**src/rtl/bus_arbiter_rr_pkg.sv**
```systemverilog
// bus_arbiter_rr_pkg: shared bus-arbitration constants and FSM state encodings.
package bus_arbiter_rr_pkg;
    localparam int BUS_MASTER_CH = 4;
    localparam int BUS_OWNER_W = 2;
    localparam int BUS_TIMEOUT_DEF = 255;
    typedef enum logic {
        BUS_ARB_OWN = 1'b0,
        BUS_ARB_RECOVER = 1'b1
    } bus_arb_state_e;
endpackage

```
**src/rtl/bus_arbiter_rr_if.sv**
```systemverilog
// bus_arbiter_rr_if: master request/grant lines plus bus-status signals of the arbiter.
interface bus_arbiter_rr_if #(
    parameter int NUM_MASTERS = 4,
    parameter int OWNER_W = 2
);
    logic [NUM_MASTERS-1:0] m_req_;
    logic [NUM_MASTERS-1:0] m_grnt_;
    logic s_as_;
    logic m_rdy_;
    logic [OWNER_W-1:0] owner;
    logic bus_busy;
    logic timeout_;
    logic [OWNER_W-1:0] err_master;
    modport master (
        output m_req_, s_as_, m_rdy_,
        input m_grnt_, owner, bus_busy, timeout_, err_master
    );
    modport slave (
        input m_req_, s_as_, m_rdy_,
        output m_grnt_, owner, bus_busy, timeout_, err_master
    );
endinterface

```
**src/rtl/bus_arbiter_rr_rr_pick.sv**
```systemverilog
// rr_pick: combinational round-robin picker, first set request at or after start (wrapping).
module rr_pick
    import bus_arbiter_rr_pkg::*;
#(
    parameter int N = BUS_MASTER_CH,
    parameter int W = BUS_OWNER_W
) (
    input logic [N-1:0] req,
    input logic [W-1:0] start,
    output logic found,
    output logic [W-1:0] idx
);
    logic [2*N-1:0] dbl;
    logic [W:0] sum;
    logic [W-1:0] off;
    // Rotating a doubled vector puts master start at bit 0, so the lowest set bit is the winner.
    always_comb begin
        dbl = {req, req} >> start;
        off = '0;
        for (int k = N - 1; k >= 0; k--) off = dbl[k] ? W'(k) : off;
        sum = {1'b0, start} + {1'b0, off};
        idx = (sum >= (W+1)'(N)) ? W'(sum - (W+1)'(N)) : sum[W-1:0];
    end
    assign found = |req;
endmodule

```
**src/rtl/bus_arbiter_rr.sv**
```systemverilog
// bus_arbiter_rr: round-robin bus arbiter with stall watchdog and per-master abort masking.
module bus_arbiter_rr
    import bus_arbiter_rr_pkg::*;
#(
    parameter int NUM_MASTERS = BUS_MASTER_CH,
    parameter int OWNER_W = BUS_OWNER_W,
    parameter int TIMEOUT_CYCLES = BUS_TIMEOUT_DEF,
    parameter int TO_W = 8
) (
    input logic clk,
    input logic reset,
    bus_arbiter_rr_if.slave bus
);
    bus_arb_state_e state, state_n;
    logic [OWNER_W-1:0] owner_q, owner_n, start, pick_idx;
    logic [NUM_MASTERS-1:0] mask, mask_n, req, grnt_n;
    logic [TO_W-1:0] wdog, wdog_n;
    logic pick_found, own_req, stall, fire, change;
    assign req = ~bus.m_req_ & ~mask;
    assign own_req = ~bus.m_req_[owner_q];
    assign stall = ~bus.s_as_ & bus.m_rdy_;
    assign start = (owner_q == OWNER_W'(NUM_MASTERS - 1)) ? '0 : owner_q + 1'b1;
    assign bus.owner = owner_q;
    rr_pick #(.N(NUM_MASTERS), .W(OWNER_W)) u_pick (
        .req(req),
        .start(start),
        .found(pick_found),
        .idx(pick_idx)
    );
    always_comb begin
        state_n = state;
        owner_n = owner_q;
        fire = 1'b0;
        change = 1'b0;
        if (state == BUS_ARB_RECOVER) begin
            state_n = pick_found ? BUS_ARB_OWN : BUS_ARB_RECOVER;
            owner_n = pick_found ? pick_idx : owner_q;
        end else if (!own_req) begin
            change = pick_found;
            owner_n = pick_found ? pick_idx : owner_q;
        end else if (stall && wdog == TO_W'(TIMEOUT_CYCLES - 1)) begin
            fire = 1'b1;
            state_n = BUS_ARB_RECOVER;
        end
        // A master dropping its request unmasks it; the aborted owner is still requesting so its new bit sticks.
        mask_n = (mask & ~bus.m_req_) | (fire ? NUM_MASTERS'(1) << owner_q : '0);
        wdog_n = (state == BUS_ARB_OWN && stall && !fire && !change) ? wdog + 1'b1 : '0;
        grnt_n = (state_n == BUS_ARB_OWN) ? ~(NUM_MASTERS'(1) << owner_n) : '1;
    end
    always_ff @(posedge clk or negedge reset) begin
        if (!reset) begin
            state <= BUS_ARB_OWN;
            owner_q <= '0;
            mask <= '0;
            wdog <= '0;
            bus.m_grnt_ <= ~NUM_MASTERS'(1);
            bus.bus_busy <= 1'b1;
            bus.timeout_ <= 1'b1;
            bus.err_master <= '0;
        end else begin
            state <= state_n;
            owner_q <= owner_n;
            mask <= mask_n;
            wdog <= wdog_n;
            bus.m_grnt_ <= grnt_n;
            bus.bus_busy <= (state_n == BUS_ARB_OWN);
            bus.timeout_ <= ~fire;
            bus.err_master <= fire ? owner_q : bus.err_master;
        end
    end
endmodule

```
**src/flat_wrapper.sv**
```systemverilog
// flat-port wrapper written by rule: the top's interface ports become plain ports
module bus_arbiter_rr_flat import bus_arbiter_rr_pkg::*;
#(
    parameter int NUM_MASTERS = BUS_MASTER_CH,
    parameter int OWNER_W = BUS_OWNER_W,
    parameter int TIMEOUT_CYCLES = BUS_TIMEOUT_DEF,
    parameter int TO_W = 8
)
  (clk, reset, bus_m_req_, bus_s_as_, bus_m_rdy_, bus_m_grnt_, bus_owner, bus_bus_busy, bus_timeout_, bus_err_master);
  bus_arbiter_rr_if #(.NUM_MASTERS(NUM_MASTERS), .OWNER_W(OWNER_W)) bus_i ();
  input logic clk;
  input logic reset;
  input wire logic [$bits(bus_i.m_req_)-1:0] bus_m_req_;
  input wire logic [$bits(bus_i.s_as_)-1:0] bus_s_as_;
  input wire logic [$bits(bus_i.m_rdy_)-1:0] bus_m_rdy_;
  output wire logic [$bits(bus_i.m_grnt_)-1:0] bus_m_grnt_;
  output wire logic [$bits(bus_i.owner)-1:0] bus_owner;
  output wire logic [$bits(bus_i.bus_busy)-1:0] bus_bus_busy;
  output wire logic [$bits(bus_i.timeout_)-1:0] bus_timeout_;
  output wire logic [$bits(bus_i.err_master)-1:0] bus_err_master;
  assign bus_i.m_req_ = bus_m_req_;
  assign bus_i.s_as_ = bus_s_as_;
  assign bus_i.m_rdy_ = bus_m_rdy_;
  assign bus_m_grnt_ = bus_i.m_grnt_;
  assign bus_owner = bus_i.owner;
  assign bus_bus_busy = bus_i.bus_busy;
  assign bus_timeout_ = bus_i.timeout_;
  assign bus_err_master = bus_i.err_master;
  bus_arbiter_rr #(.NUM_MASTERS(NUM_MASTERS), .OWNER_W(OWNER_W), .TIMEOUT_CYCLES(TIMEOUT_CYCLES), .TO_W(TO_W)) u_core (.clk(clk), .reset(reset), .bus(bus_i));
endmodule
```
**config.mk**
```make
export PLATFORM = asap7
export DESIGN_NAME = bus_arbiter_rr_flat
export DESIGN_NICKNAME = d
export VERILOG_FILES = /design/src/rtl/bus_arbiter_rr_pkg.sv /design/src/rtl/bus_arbiter_rr_if.sv /design/src/rtl/bus_arbiter_rr_rr_pick.sv /design/src/rtl/bus_arbiter_rr.sv /design/src/flat_wrapper.sv
export SDC_FILE = /design/constraint.sdc
export NUM_CORES = 1
export LEC_CHECK = 0
export CAP_MARGIN = 20
export CORE_MARGIN = 2.5
export CORE_UTILIZATION = 30
export CORNER = BC
export DETAILED_ROUTE_END_ITERATION = 7
export DONT_BUFFER_PORTS = 1
export PLACE_DENSITY = 0.48
export SLEW_MARGIN = 20
export SYNTH_ARGS = -nofsm -noshare
export SYNTH_HDL_FRONTEND = slang
export SYNTH_SLANG_ARGS = --single-unit
export TNS_END_PERCENT = 1
```
**constraint.sdc**
```tcl
# times in ps, capacitances in fF
create_clock -name clk -period 310 [get_ports clk]
set_input_delay 62 -clock clk [delete_from_list [all_inputs] [get_ports clk]]
set_output_delay 62 -clock clk [all_outputs]
set_load 10 [all_outputs]
```
-- Word-level counts from Yosys, hierarchy flattened
Index checks and enable logic that the tools add are counted.
- flip-flop bits (word level): 23
- input bits: 8
- logic and storage cells: 58
- add/subtract/negate cells: 4
- magnitude comparators: 2
- eq/ne operators: 2
- shift operators: 3
- multiplexer cells: 21
- bitwise gates (word level): 11
- reduce and logical (&&, ||, !) cells: 7
- operators with widths (kind ; number):
    two-way mux 2 bit ; 9
    NOT 4 bit ; 3
    adder 8 x 1 -> 8 bit, second input constant ; 1
    bitwise AND 4 bit ; 2
    == test 8 bit, second input constant ; 1
    two-way mux 1 bit ; 8
    two-way mux 4 bit ; 2
    two-way mux 8 bit ; 1
    << shifter 1 x 2 -> 4 bit, first input constant ; 2
    >> shifter 8 x 2 -> 4 bit ; 1
    logical AND 1 bit ; 4
    NOT 1 bit ; 4
    OR 4 bit ; 1
    OR reduction 4 bit ; 1
    adder 2 x 2 -> 3 bit ; 1
    >= comparator 3 bit, second input constant ; 1
    less-than comparator 2 x 3 -> 1 bit, second input constant ; 1
    adder 2 x 1 -> 2 bit, second input constant ; 1
    binary-select mux 1 bit (select 2 bit) ; 1
    == test 2 bit, second input constant ; 1
    zero test 1 bit ; 2
    subtractor 2 x 1 -> 2 bit, second input constant ; 1
    bitwise AND 1 bit ; 1

-- Depth between registers and ports, before layout
Gate-level depths: netlist of run 1.
- word-level depth: 16
- gate-level depth with buffers: 9
- mapped depth without buffers: 7

-- By module
From an unflattened synthesis of run 1, not the netlist that was laid out.
- cells, all modules: 132
- area, all modules: 18.998 um2
- modules (own cells, without submodules) (module ; times used ; cells each ; area an instance (um2)):
    bus_arbiter_rr ; 1 ; 115 ; 17.277
    rr_pick ; 1 ; 17 ; 1.720

-- Worst setup path after synthesis of run 1
Ideal clock, no wire load.
- kind: flip-flop to flip-flop
- start: register u_core.wdog[1]
- end: register, netlist name u_core.bus.m_grnt_[3]
- library setup time: 14.6 ps
- arrival time: 216.9 ps
- slack: 78.5 ps
- cell stages (with the launch flop): 9
- buffers on the path: 1
- cells stage by stage: DFFASRHQNx1 -> OR4x1 -> OR3x1 -> INVx1 -> AND5x2 -> AO21x1 -> BUFx2 -> OR2x2 -> OA21x2
- word-level cells in the longest chain between the ends: 6
- ends and longest elaborated chain (what ; line ; text):
    start, declared ; bus_arbiter_rr.sv:17 ; logic [TO_W-1:0] wdog, wdog_n;
    start signal, assigned ; bus_arbiter_rr.sv:64 ; wdog <= wdog_n;
    == test 8 bit ; bus_arbiter_rr.sv:41 ; end else if (stall && wdog == TO_W'(TIMEOUT_CYCLES - 1)) begin
    logical AND 1 bit ; bus_arbiter_rr.sv:41 ;
    two-way mux 1 bit ; bus_arbiter_rr.sv:41 ;
    two-way mux 1 bit ; bus_arbiter_rr.sv:38 ; end else if (!own_req) begin
    two-way mux 1 bit ; bus_arbiter_rr.sv:35 ; if (state == BUS_ARB_RECOVER) begin
    via u_core.state_n ; bus_arbiter_rr.sv:14 ; bus_arb_state_e state, state_n;
    two-way mux 4 bit ; bus_arbiter_rr.sv:48 ; grnt_n = (state_n == BUS_ARB_OWN) ? ~(NUM_MASTERS'(1) << owner_n) : '1;
    via u_core.grnt_n[3] ; bus_arbiter_rr.sv:16 ; logic [NUM_MASTERS-1:0] mask, mask_n, req, grnt_n;
The timed path passes the listed nets, and every way through them passes these cells.
A chain may end at the register's enable or synchronous reset.

-- Worst setup path in the final report of run 1
- start: register u_core.owner_q[1] (netlist: u_core.bus.owner[1])
- end: register u_core.wdog[4]
- word-level cells in the longest chain between the ends: 8
- elaborated cells between the ends (all ways): 11
- classes of those cells: 7 x mux; 4 x reduce/logical
- ends and longest elaborated chain (what ; line ; text):
    start, declared ; bus_arbiter_rr.sv:15 ; logic [OWNER_W-1:0] owner_q, owner_n, start, pick_idx;
    start signal, assigned ; bus_arbiter_rr.sv:62 ; owner_q <= owner_n;
    binary-select mux 1 bit (select 2 bit) (*) ; bus_arbiter_rr.sv:20 ; assign own_req = ~bus.m_req_[owner_q];
    two-way mux 1 bit (implied by the code) (*) ; bus_arbiter_rr.sv:20 ;
    two-way mux 1 bit ; bus_arbiter_rr.sv:38 ;
    two-way mux 1 bit ; bus_arbiter_rr.sv:35 ;
    zero test 1 bit ; bus_arbiter_rr.sv:47 ; wdog_n = (state == BUS_ARB_OWN && stall && !fire && !change) ? wdog + 1'b1 : '0;
    logical AND 1 bit ; bus_arbiter_rr.sv:47 ;
    logical AND 1 bit (*) ; bus_arbiter_rr.sv:47 ;
    two-way mux 8 bit (*) ; bus_arbiter_rr.sv:47 ;
    via u_core.wdog_n[4] ; bus_arbiter_rr.sv:17 ;
The timed path passes the listed nets; every way through them passes the cells marked *. The select of a mux whose other input is x is not followed.

==> results_dict.tcl, run 1 <==
set metrics [dict create \
    status "finished clean" \
    post-route-period-util 0.794 \
    cts_tree "done" \
    power_switching_w 0.000220 \
    cp-start-kind "flop" \
    grt_overflow 0 \
    power.share.combinational 0.612 \
    syn-cell-area_um2 19.6 \
    worstMarginPinSlew_ps 79.0 \
    die_w_um 13.1 \
    async_flop_share 1.00 \
    layout-drive-gt1-share 0.276 \
    synth_cell_types 28 \
    power.total_w 0.000492 \
    synth_compound_area_frac 0.189 \
    wl_per_cell_um 1.72 \
    htreeDepth 1 \
    setup_violations 0 \
    ys_ff_latch 23 \
    max_cap_violations 0 \
    cts_sinks 23 \
    path_max_fanout 11 \
    grt_pass1_wl_um 611 \
    fin_crit_ps 246 \
    clk_latency_ps 37 \
    seq_area_frac_synth 0.444 \
    synth_top_cell_by_area "DFFASRHQNx1" \
    cts_hold_buf 0 \
    top_layer "M5" \
    cts_setup_buffers 0 \
    timing.final.hold_violations 0 \
    drtPass1Iterations 3 \
    rsz0062_at_grt "no" \
    synth.most_common_cell "INVx1" \
    root_buffer "BUFx2" \
    first_iter_violations 21 \
    vias_per_cell 5.88 \
    r2r_end "u_core.wdog[4]" \
    synth_comb_area_leader "simple AND/OR/NAND/NOR gates" \
    wl_m3_um 184 \
    synth_top_cell_area_share 0.444 \
    hold_path.class "in -> async" \
    routedLengthm2_um 149 \
    clock_tree.buffer_depth 2 \
    gp_congestion 0.510 \
    drc 0 \
    crit_path_end_kind "flop" \
    ys_warn_count 1 \
    synthCells 145 \
    area_growth_pct 14.9 \
    synth_common_cells "26 x INVx1, 23 x DFFASRHQNx1, 12 x NAND2x1" \
    power.leakage_nw 10.8 \
    layout.nets 179 \
    synth-main-ff-cell "DFFASRHQNx1" \
    grt_pass1_vias 1232 \
    reg2reg_from "u_core.bus.owner[1]" \
    synthSimpleGateAreaFrac 0.235 \
    slew_headroom 0.753 \
    internal_power_w 0.000272 \
    synthAdderAreaFrac 0.00668 \
    synth_xor_area_frac 0.0327 \
    track_usage 0.0281 \
    grt_start_max_net_pins 24 \
    required_ps 345 \
    portBuffers 0 \
    dr_wl_m4_um 40 \
    synth_area_leaders "DFFASRHQNx1 44%, INVx1 5.8%, NAND2x1 5.3%" \
    crit_arrival_ps 282 \
    clkTransAtPathRegs_ps 30 \
    clockPowerShare 0.146 \
    initial_core_util 0.312 \
    core_area_um2 63.0 \
    diodes 0 \
    peakVddDrop_mv 4.30 \
    dp_hpwl_um 301 \
    cts_resized 0 \
    die_area_um2 171 \
    r2r_slack_ps 64 \
    seq_power_share 0.242 \
    maxSlewViolCount 0 \
    fmax_ghz 4.06 \
    ioPinCount 18 \
    wl_um 393 \
    power_density_nw_per_um2 21800 \
    skew_ps 3.72 \
    netSwitchingFraction 0.448 \
    die_h_um 13.1 \
    fp-row-count 29 \
    setup_tns_ps 0 \
    vias 1340 \
    syn_area_per_cell_um2 0.135 \
    cts_buffers 3 \
    postRouteAntennaNets 0 \
    path_class "reg -> reg" \
    r2r_cells 7 \
]
-- cells by family (layout without fill, tap and decap cells) --
| group | after synthesis | count (layout) |
|---|---|---|
| AOI/OAI and AO/OA | 34 | 34 |
| buffers and inverters | 33 | 36 |
| DFF | 23 | 23 |
| and+or+nand+nor | 49 | 49 |
| other | 1 | 23 |
| adders and majority gates | 1 | 1 |
| xor gates and xnor gates | 4 | 4 |
-- critical path, cell delays in order, from the launching register on --
cell,delay [ps]
DFFASRHQNx1,78
NAND2x1,16
OA211x2,21
AO21x2,18
INVx2,5
OR5x2,37
OA211x2,37
OA211x2,30
-- registers in the layout, indices dropped and copies added (netlist names) --
signal / count
u_core.bus.owner: 2
u_core.bus.err_master: 2
u_core.wdog: 8
u_core.bus.timeout_: 1
u_core.bus.m_grnt_: 4
u_core.bus.bus_busy: 1
u_core.state: 1
u_core.mask: 4
-- final cells by class --
class / count / area [um2]
flip-flops and latches: 23 / 8.72
fillers: 326 / 40.4
well taps: 58 / 1.69
inverters: 27 / 1.20
multi-input cells: 88 / 9.10
clock buffers: 4 / 0.452
tie cells: 23 / 1.01
repair buffers: 5 / 0.408
-- metal layers --
layer	GRT usage	vias up
M7	0	-
M6	0	0
M5	0.0118	0
M4	0.0146	14
M3	0.0527	59
M2	0.0588	758
M1	-	509
-- cell usage in the layout (no fill, tap or decap) --
cell type,netlist,routed
OA21x2,10,10
OA22x2,2,2
BUFx12,0,1
NAND2x1,12,12
DFFASRHQNx1,23,23
OR5x2,1,1
AOI22x1,1,1
OR2x2,6,6
INVx2,1,1
OA211x2,6,6
XOR2x2,2,2
OR3x1,11,11
AO21x1,6,6
AO21x2,1,1
NAND2x2,1,1
BUFx3,0,3
AO32x1,4,4
TIEHIx1,1,23
BUFx2,4,5
OAI21x1,2,2
AOI21x1,2,2
AND5x2,1,1
AND2x2,4,4
OR4x1,1,1
MAJx2,1,1
NOR2x1,1,1
AND3x1,11,11
XNOR2x2,2,2
INVx1,26,26
-- power by group through the flow --
stage | clock network (W) | registers, W | logic (W)
3_3_place_gp | 0 | 0.000121 | 0.000301
2_1_floorplan | 0 | 0.000112 | 0.000292
3_5_place_dp | 0 | 0.000122 | 0.000302
5_1_grt | 0.0000760 | 0.000121 | 0.000313
6_report | 0.0000717 | 0.000119 | 0.000301
4_1_cts | 0.0000730 | 0.000119 | 0.000303
-- stage by stage --
step | setup slack [ps] | area (um2) | utilization | hold slack (ps) | cells
floorplan | 78.5 | 20.6 | - | 36.2 | 167
global route | 58.2 | 22.6 | 0.358 | 0.0669 | 228
global placement | 72.2 | 22.0 | 0.349 | 46.0 | 222
finish | 63.7 | 22.6 | 0.358 | 2.40 | 228
detailed placement | 67.8 | 22.0 | 0.349 | 46.0 | 222
CTS | 64.6 | 22.4 | 0.356 | 2.04 | 226
-- worst max path at each step --
| stage | depth (start not counted) | slack, ps | endpoint | startpoint |
|---|---|---|---|---|
| final | 7 | 64 | u_core.wdog[4] | u_core.bus.owner[1] |
| after CTS | 7 | 65 | u_core.wdog[4] | u_core.bus.owner[1] |
| after detailed placement | 7 | 68 | u_core.wdog[4] | u_core.bus.owner[1] |
| after global routing | 7 | 58 | u_core.bus.m_grnt_[3] | u_core.wdog[1] |
| after floorplan | 8 | 78 | u_core.bus.m_grnt_[3] | u_core.wdog[1] |
| after global placement | 7 | 72 | u_core.wdog[4] | u_core.bus.owner[1] |
No activity file was read; power rests on OpenSTA's default activity.
==> inputs of run 2 (changes only) <==
==> constraint.sdc (replaced) <==
# times in ps, capacitances in fF
create_clock -name clk -period 230 [get_ports clk]
set_input_delay 46 -clock clk [delete_from_list [all_inputs] [get_ports clk]]
set_output_delay 46 -clock clk [all_outputs]
set_load 10 [all_outputs]
==> run 2 against run 1 <==
Combinational power rose by 54%; critical path type unchanged; total power grew 43%; via count is 0.52% higher.
==> results_dict.tcl, run 2 (synthesis results as in run 1) <==
set metrics [dict create \
    worstMarginPinSlew_ps 85.2 \
    crit_arrival_ps 258 \
    netSwitchingFraction 0.433 \
    grt_pass1_vias 1253 \
    grt_pass1_wl_um 595 \
    gp_congestion 0.543 \
    htreeDepth 1 \
    rsz0062_at_grt "no" \
    status "finished clean" \
    cts_resized 0 \
    path_class "reg -> reg" \
    power.share.combinational 0.661 \
    max_cap_violations 0 \
    drtPass1Iterations 2 \
    cts_buffers 3 \
    crit_path_end_kind "flop" \
    routedLengthm2_um 153 \
    largest-register "u_core.wdog" \
    peakVddDrop_mv 5.75 \
    area_growth_pct 20.6 \
    internal_power_w 0.000399 \
    die_h_um 13.1 \
    clock_tree.buffer_depth 2 \
    hold_path.class "in -> async" \
    setup_tns_ps 0 \
    maxSlewViolCount 0 \
    drc 0 \
    dp.cells 232 \
    postRouteAntennaNets 0 \
    slew_headroom 0.734 \
    final_cell_mix "26 x INVx1, 23 x DFFASRHQNx1, 23 x TIEHIx1" \
    path_max_fanout 13 \
    vias_per_cell 5.61 \
    portBuffers 0 \
    clockPowerShare 0.134 \
    root_buffer "BUFx2" \
    finish.utilization 0.376 \
    stdcell_count 240 \
    power.leakage_nw 12.0 \
    skew_ps 3.58 \
    power_density_nw_per_um2 29700 \
    fmax_ghz 4.48 \
    post-route-period-util 0.971 \
    core_area_um2 63.0 \
    layout-drive-gt1-share 0.324 \
    largest_reg_flops 8 \
    power_switching_w 0.000305 \
    clkTransAtPathRegs_ps 29 \
    cts_sinks 23 \
    mostFrequentLayoutCell "INVx1" \
    cts_tree "done" \
    clk_latency_ps 37 \
    fin_crit_ps 223 \
    ioPinCount 18 \
    die_w_um 13.1 \
    vias 1347 \
    seq_power_share 0.206 \
    die_area_um2 171 \
    cp-start-kind "flop" \
    wl_um 380 \
    initial_core_util 0.312 \
    holdWs_ps 13.7 \
    timing.final.hold_violations 0 \
    wl_m3_um 173 \
    first_iter_violations 19 \
    required_ps 264 \
    fp-row-count 29 \
    wl_per_cell_um 1.58 \
    grt_start_max_net_pins 24 \
    dr_wl_m4_um 27 \
    layout.nets 191 \
    dp_hpwl_um 301 \
    setup_violations 0 \
    track_usage 0.0269 \
    diodes 0 \
    reg_top3 "u_core.wdog (8), u_core.bus.m_grnt_ (4), u_core.mask (4)" \
    grt_overflow 0 \
]
## run 2: stage by stage
step | power, W | cell area, um2 | setup slack (ps)
after global routing | 0.000730 | 23.7 | 2.49
after global placement | 0.000597 | 22.9 | 5.30
after detailed placement | 0.000598 | 22.9 | 1.03
after floorplan | 0.000544 | 20.6 | 5.74
final | 0.000704 | 23.7 | 6.69
after CTS | 0.000710 | 23.7 | 7.59
## run 2: path summary, 6_finish.rpt
| path | start | cells past startpoint | endpoint | slack, ps |
|---|---|---|---|---|
| worst max-delay path | u_core.bus.owner[0] | 7 | u_core.wdog[4] | 7 |
| worst min-delay path | reset | 1 | u_core.bus.owner[0] | 14 |
| worst max register to register | u_core.bus.owner[0] | 7 | u_core.wdog[4] | 7 |
| worst min register to register | u_core.wdog[6] | 2 | u_core.wdog[6] | 49 |
| max in group asynchronous | reset | 1 | u_core.bus.timeout_ | 175 |
| min in group clk | bus_m_req_[3] | 2 | u_core.mask[3] | 16 |
## run 2: critical path: stages, from the launching register on
cell and delay [ps]:
DFFASRHQNx1 49, BUFx6f 20, OA211x2 21, AO21x2 18, INVx2 6, OR5x2 37, OA211x2 37, OA211x2 30
## run 2: per-layer routing
layer / part of all wire / track usage / up-vias
M3: 0.46 / 0.0496 / 50
M2: 0.40 / 0.0582 / 749
M7: 0 / 0 / -
M1: - / - / 533
M4: 0.071 / 0.00850 / 13
M6: 0 / 0 / 0
M5: 0.068 / 0.0156 / 2
## run 2: power by group through the flow
stage | clock network, W | registers (W) | logic (W)
floorplan | 0 | 0.000150 | 0.000393
global placement | 0 | 0.000156 | 0.000441
detailed placement | 0 | 0.000156 | 0.000442
CTS | 0.0000974 | 0.000145 | 0.000468
global route | 0.000102 | 0.000146 | 0.000482
finish | 0.0000941 | 0.000145 | 0.000465
## run 2: final cells by class
| type | instances | area (um2) |
|---|---|---|
| Inverter | 27 | 1.20 |
| Sequential cell | 23 | 8.72 |
| Multi-Input combinational cell | 88 | 9.10 |
| Fill cell | 312 | 39.3 |
| Clock buffer | 4 | 0.452 |
| Tap cell | 58 | 1.69 |
| Tie cell | 23 | 1.01 |
| Timing Repair Buffer | 17 | 1.53 |
## run 2: repair_timing
item / CTS / global route
setup buffers: 3 / 0
setup endpoints to repair: 1 / 0
endpoints found under the hold margin: 23 / 0
hold buffers: 1 / 0
==> inputs of run 3 (changes only) <==
--- a/config.mk
+++ b/config.mk
@@ -5,13 +5,16 @@
 export SDC_FILE = /design/constraint.sdc
 export NUM_CORES = 1
 export LEC_CHECK = 0
+export ABC_AREA = 1
 export CAP_MARGIN = 20
+export CELL_PAD_IN_SITES_DETAIL_PLACEMENT = 1
+export CELL_PAD_IN_SITES_GLOBAL_PLACEMENT = 2
 export CORE_MARGIN = 2.5
 export CORE_UTILIZATION = 30
 export CORNER = BC
 export DETAILED_ROUTE_END_ITERATION = 7
 export DONT_BUFFER_PORTS = 1
-export PLACE_DENSITY = 0.48
+export PLACE_DENSITY = 0.64
 export SLEW_MARGIN = 20
 export SYNTH_ARGS = -nofsm -noshare
 export SYNTH_HDL_FRONTEND = slang
==> run 3 against run 2 <==
The flow now finishes with violations (setup timing); die area increased by 13%; clock-buffer cell count unchanged; clock skew decreased by 0.24 ps; sequential power about the same; via count increased by 22%; cell count increased by 23%; combinational power increased by 95%; sequential cell count unchanged; register-to-register slack got worse by 9.8 ps; critical path type unchanged; total power increased by 63%; global-route usage increased by 0.52 points.
==> results_dict.tcl, run 3 <==
set metrics [dict create \
    status "finished, violations left" \
    violations "setup timing" \
    drtPass1Iterations 4 \
    syn_area_per_cell_um2 0.129 \
    fin_crit_ps 233 \
    track_usage 0.0322 \
    rsz0062_at_grt "yes" \
    die_w_um 13.9 \
    seq_area_frac_synth 0.365 \
    path_max_fanout 6 \
    root_buffer "BUFx2" \
    htreeDepth 1 \
    ioPinCount 18 \
    dp_hpwl_um 409 \
    portBuffers 0 \
    maxSlewViolCount 0 \
    async_flop_share 1.00 \
    cts_tree "done" \
    core_area_um2 76.5 \
    critPathTopFamily "simple AND/OR/NAND/NOR gates" \
    path_class "reg -> reg" \
    diodes 0 \
    initial_core_util 0.312 \
    routedLengthm2_um 197 \
    cp_cell_sequence "BUFx6f > XNOR2x2 > BUFx3 > OAI21x1 > NAND2x1 > NAND2x1 > AND2x4 > NOR2x2 > NAND2x2 > AOI21x1 > NAND2x1" \
    slew_headroom 0.746 \
    largest-register "u_core.wdog" \
    final_cell_mix "31 x INVx1, 23 x OAI21x1, 23 x BUFx3, 23 x DFFASRHQNx1, 23 x TIEHIx1" \
    grt_start_max_net_pins 24 \
    cts_buffers 3 \
    syn-cell-area_um2 23.9 \
    vias 1642 \
    dpl_cell_area_um2 27.9 \
    ys_warn_count 1 \
    gp_congestion 0.570 \
    mostFrequentLayoutCell "INVx1" \
    first_iter_violations 30 \
    hold_path.class "in -> async" \
    critical-path-slowest-cell "DFFASRHQNx1" \
    synth_cell_types 27 \
    area_growth_pct 21.4 \
    cp-start-kind "flop" \
    post-route-period-util 1.01 \
    ys_ff_latch 23 \
    peakVddDrop_mv 6.01 \
    layout.nets 239 \
    power.leakage_nw 14.2 \
    synth_common_cells "31 x INVx1, 23 x DFFASRHQNx1, 23 x OAI21x1" \
    grt_overflow 0 \
    synthCells 185 \
    synth.most_common_cell "INVx1" \
    power_density_nw_per_um2 39500 \
    dr_wl_m4_um 15 \
    setup_violations 4 \
    critPathMostFrequentCell "NAND2x1" \
    wl_um 500 \
    skew_ps 3.34 \
    synth_top_cell_area_share 0.365 \
    timing.final.hold_violations 0 \
    synth_top_cell_by_area "DFFASRHQNx1" \
    grt_pass1_vias 1584 \
    cts_sinks 23 \
    postLayoutSetupSlackWorst_ps -3.12 \
    reg_top3 "u_core.wdog (8), u_core.bus.m_grnt_ (4), u_core.mask (4)" \
    postRouteAntennaNets 0 \
    clk_latency_ps 37 \
    synth-main-ff-cell "DFFASRHQNx1" \
    die_h_um 13.9 \
    wl_m3_um 260 \
    fmax_ghz 4.29 \
    post-place-ws_ps -9.34 \
    wl_per_cell_um 1.70 \
    largest_reg_flops 8 \
    clkTransAtPathRegs_ps 30 \
    worstMarginPinSlew_ps 81.2 \
    die_area_um2 194 \
    grt_pass1_wl_um 808 \
    required_ps 254 \
    max_cap_violations 0 \
    fin_area_um2 29.0 \
    critPathMaxStageDelay_ps 46 \
    fp-row-count 32 \
    crit_arrival_ps 257 \
    drc 0 \
    layout-drive-gt1-share 0.226 \
    synth_area_leaders "DFFASRHQNx1 36%, OAI21x1 11%, AOI21x1 8.3%" \
    clock_tree.buffer_depth 2 \
    path_buf_inv 2 \
    vias_per_cell 5.59 \
    crit_path_end_kind "flop" \
]
-- run 3: cell count changes after synthesis, moves of 5 or more --
| cell | previous run | this run |
|---|---|---|
| OA211x2 | 6 | 0 |
| INVx1 | 26 | 31 |
| OR2x2 | 6 | 0 |
| AOI21x1 | 2 | 17 |
| OA21x2 | 10 | 2 |
| OAI21x1 | 2 | 23 |
| NAND2x1 | 12 | 20 |
| OR3x1 | 11 | 0 |
| NOR2x1 | 1 | 13 |
-- run 3: cells by family (layout without fill, tap and decap cells) --
group	after synthesis	in the layout	share of synthesized area
other	1	23	0.00183
AND/OR/NAND/NOR	62	62	0.255
XOR/XNOR	3	3	0.0201
AO/OA/AOI/OAI	56	56	0.268
buffers and inverters	40	63	0.0903
flip-flops	23	23	0.365
-- run 3: area by class of cell --
class / instances / area, um2
tie: 23 / 1.01
clock buffer: 4 / 0.452
fill: 469 / 47.5
inverter: 33 / 1.50
tap: 64 / 1.87
sequential: 23 / 8.72
timing repair buffer: 26 / 2.38
multi-input combinational: 121 / 13.1
-- run 3: power by group --
| group | internal, W | total, W | switching, W |
|---|---|---|---|
| sequential | 0.000137 | 0.000148 | 0.0000116 |
| clock | 0.0000473 | 0.0000947 | 0.0000474 |
| combinational | 0.000350 | 0.000905 | 0.000554 |
-- run 3: timing repair --
action / 4_1_cts / 5_1_grt
resized for setup: 1 / 1
endpoints found under the setup margin: 6 / 6
hold endpoints to repair: 23 / 0
pin swaps: 10 / 9
setup buffers: 2 / 3
hold buffers: 1 / 0
-- run 3: worst paths after layout --
check	from	end	slack [ps]	depth (start not counted)
worst max-delay path	u_core.bus.owner[0]	u_core.bus.m_grnt_[3]	-3	11
worst min-delay path	reset	u_core.wdog[3]	17	1
worst max register to register	u_core.bus.owner[0]	u_core.bus.m_grnt_[3]	-3	11
worst min register to register	u_core.state	u_core.state	48	1
max in group asynchronous	reset	u_core.bus.timeout_	172	1
min in group clk	bus_m_req_[3]	u_core.mask[3]	20	2
-- run 3: per-layer routing --
layer / share of wire / GRT usage / up-vias
M3: 0.52 / 0.0656 / 34
M6: 0 / 0 / 0
M5: 0.056 / 0.0145 / 0
M4: 0.030 / 0.00712 / 21
M7: 0 / 0 / -
M2: 0.39 / 0.0683 / 923
M1: - / - / 664
-- run 3: stage by stage --
| stage | power [W] | hold slack [ps] | std cells | util | setup TNS [ps] |
|---|---|---|---|---|---|
| CTS | 0.00113 | 16.8 | 291 | 0.376 | -7.28 |
| finish | 0.00115 | 17.3 | 294 | 0.379 | -10.3 |
| detailed placement | 0.00100 | 30.2 | 284 | 0.365 | -37.4 |
| global route | 0.00120 | 16.0 | 294 | 0.379 | -64.3 |
| floorplan | 0.000849 | 20.2 | 207 | - | -4.03 |
| global placement | 0.000996 | 30.1 | 284 | 0.365 | -28.8 |
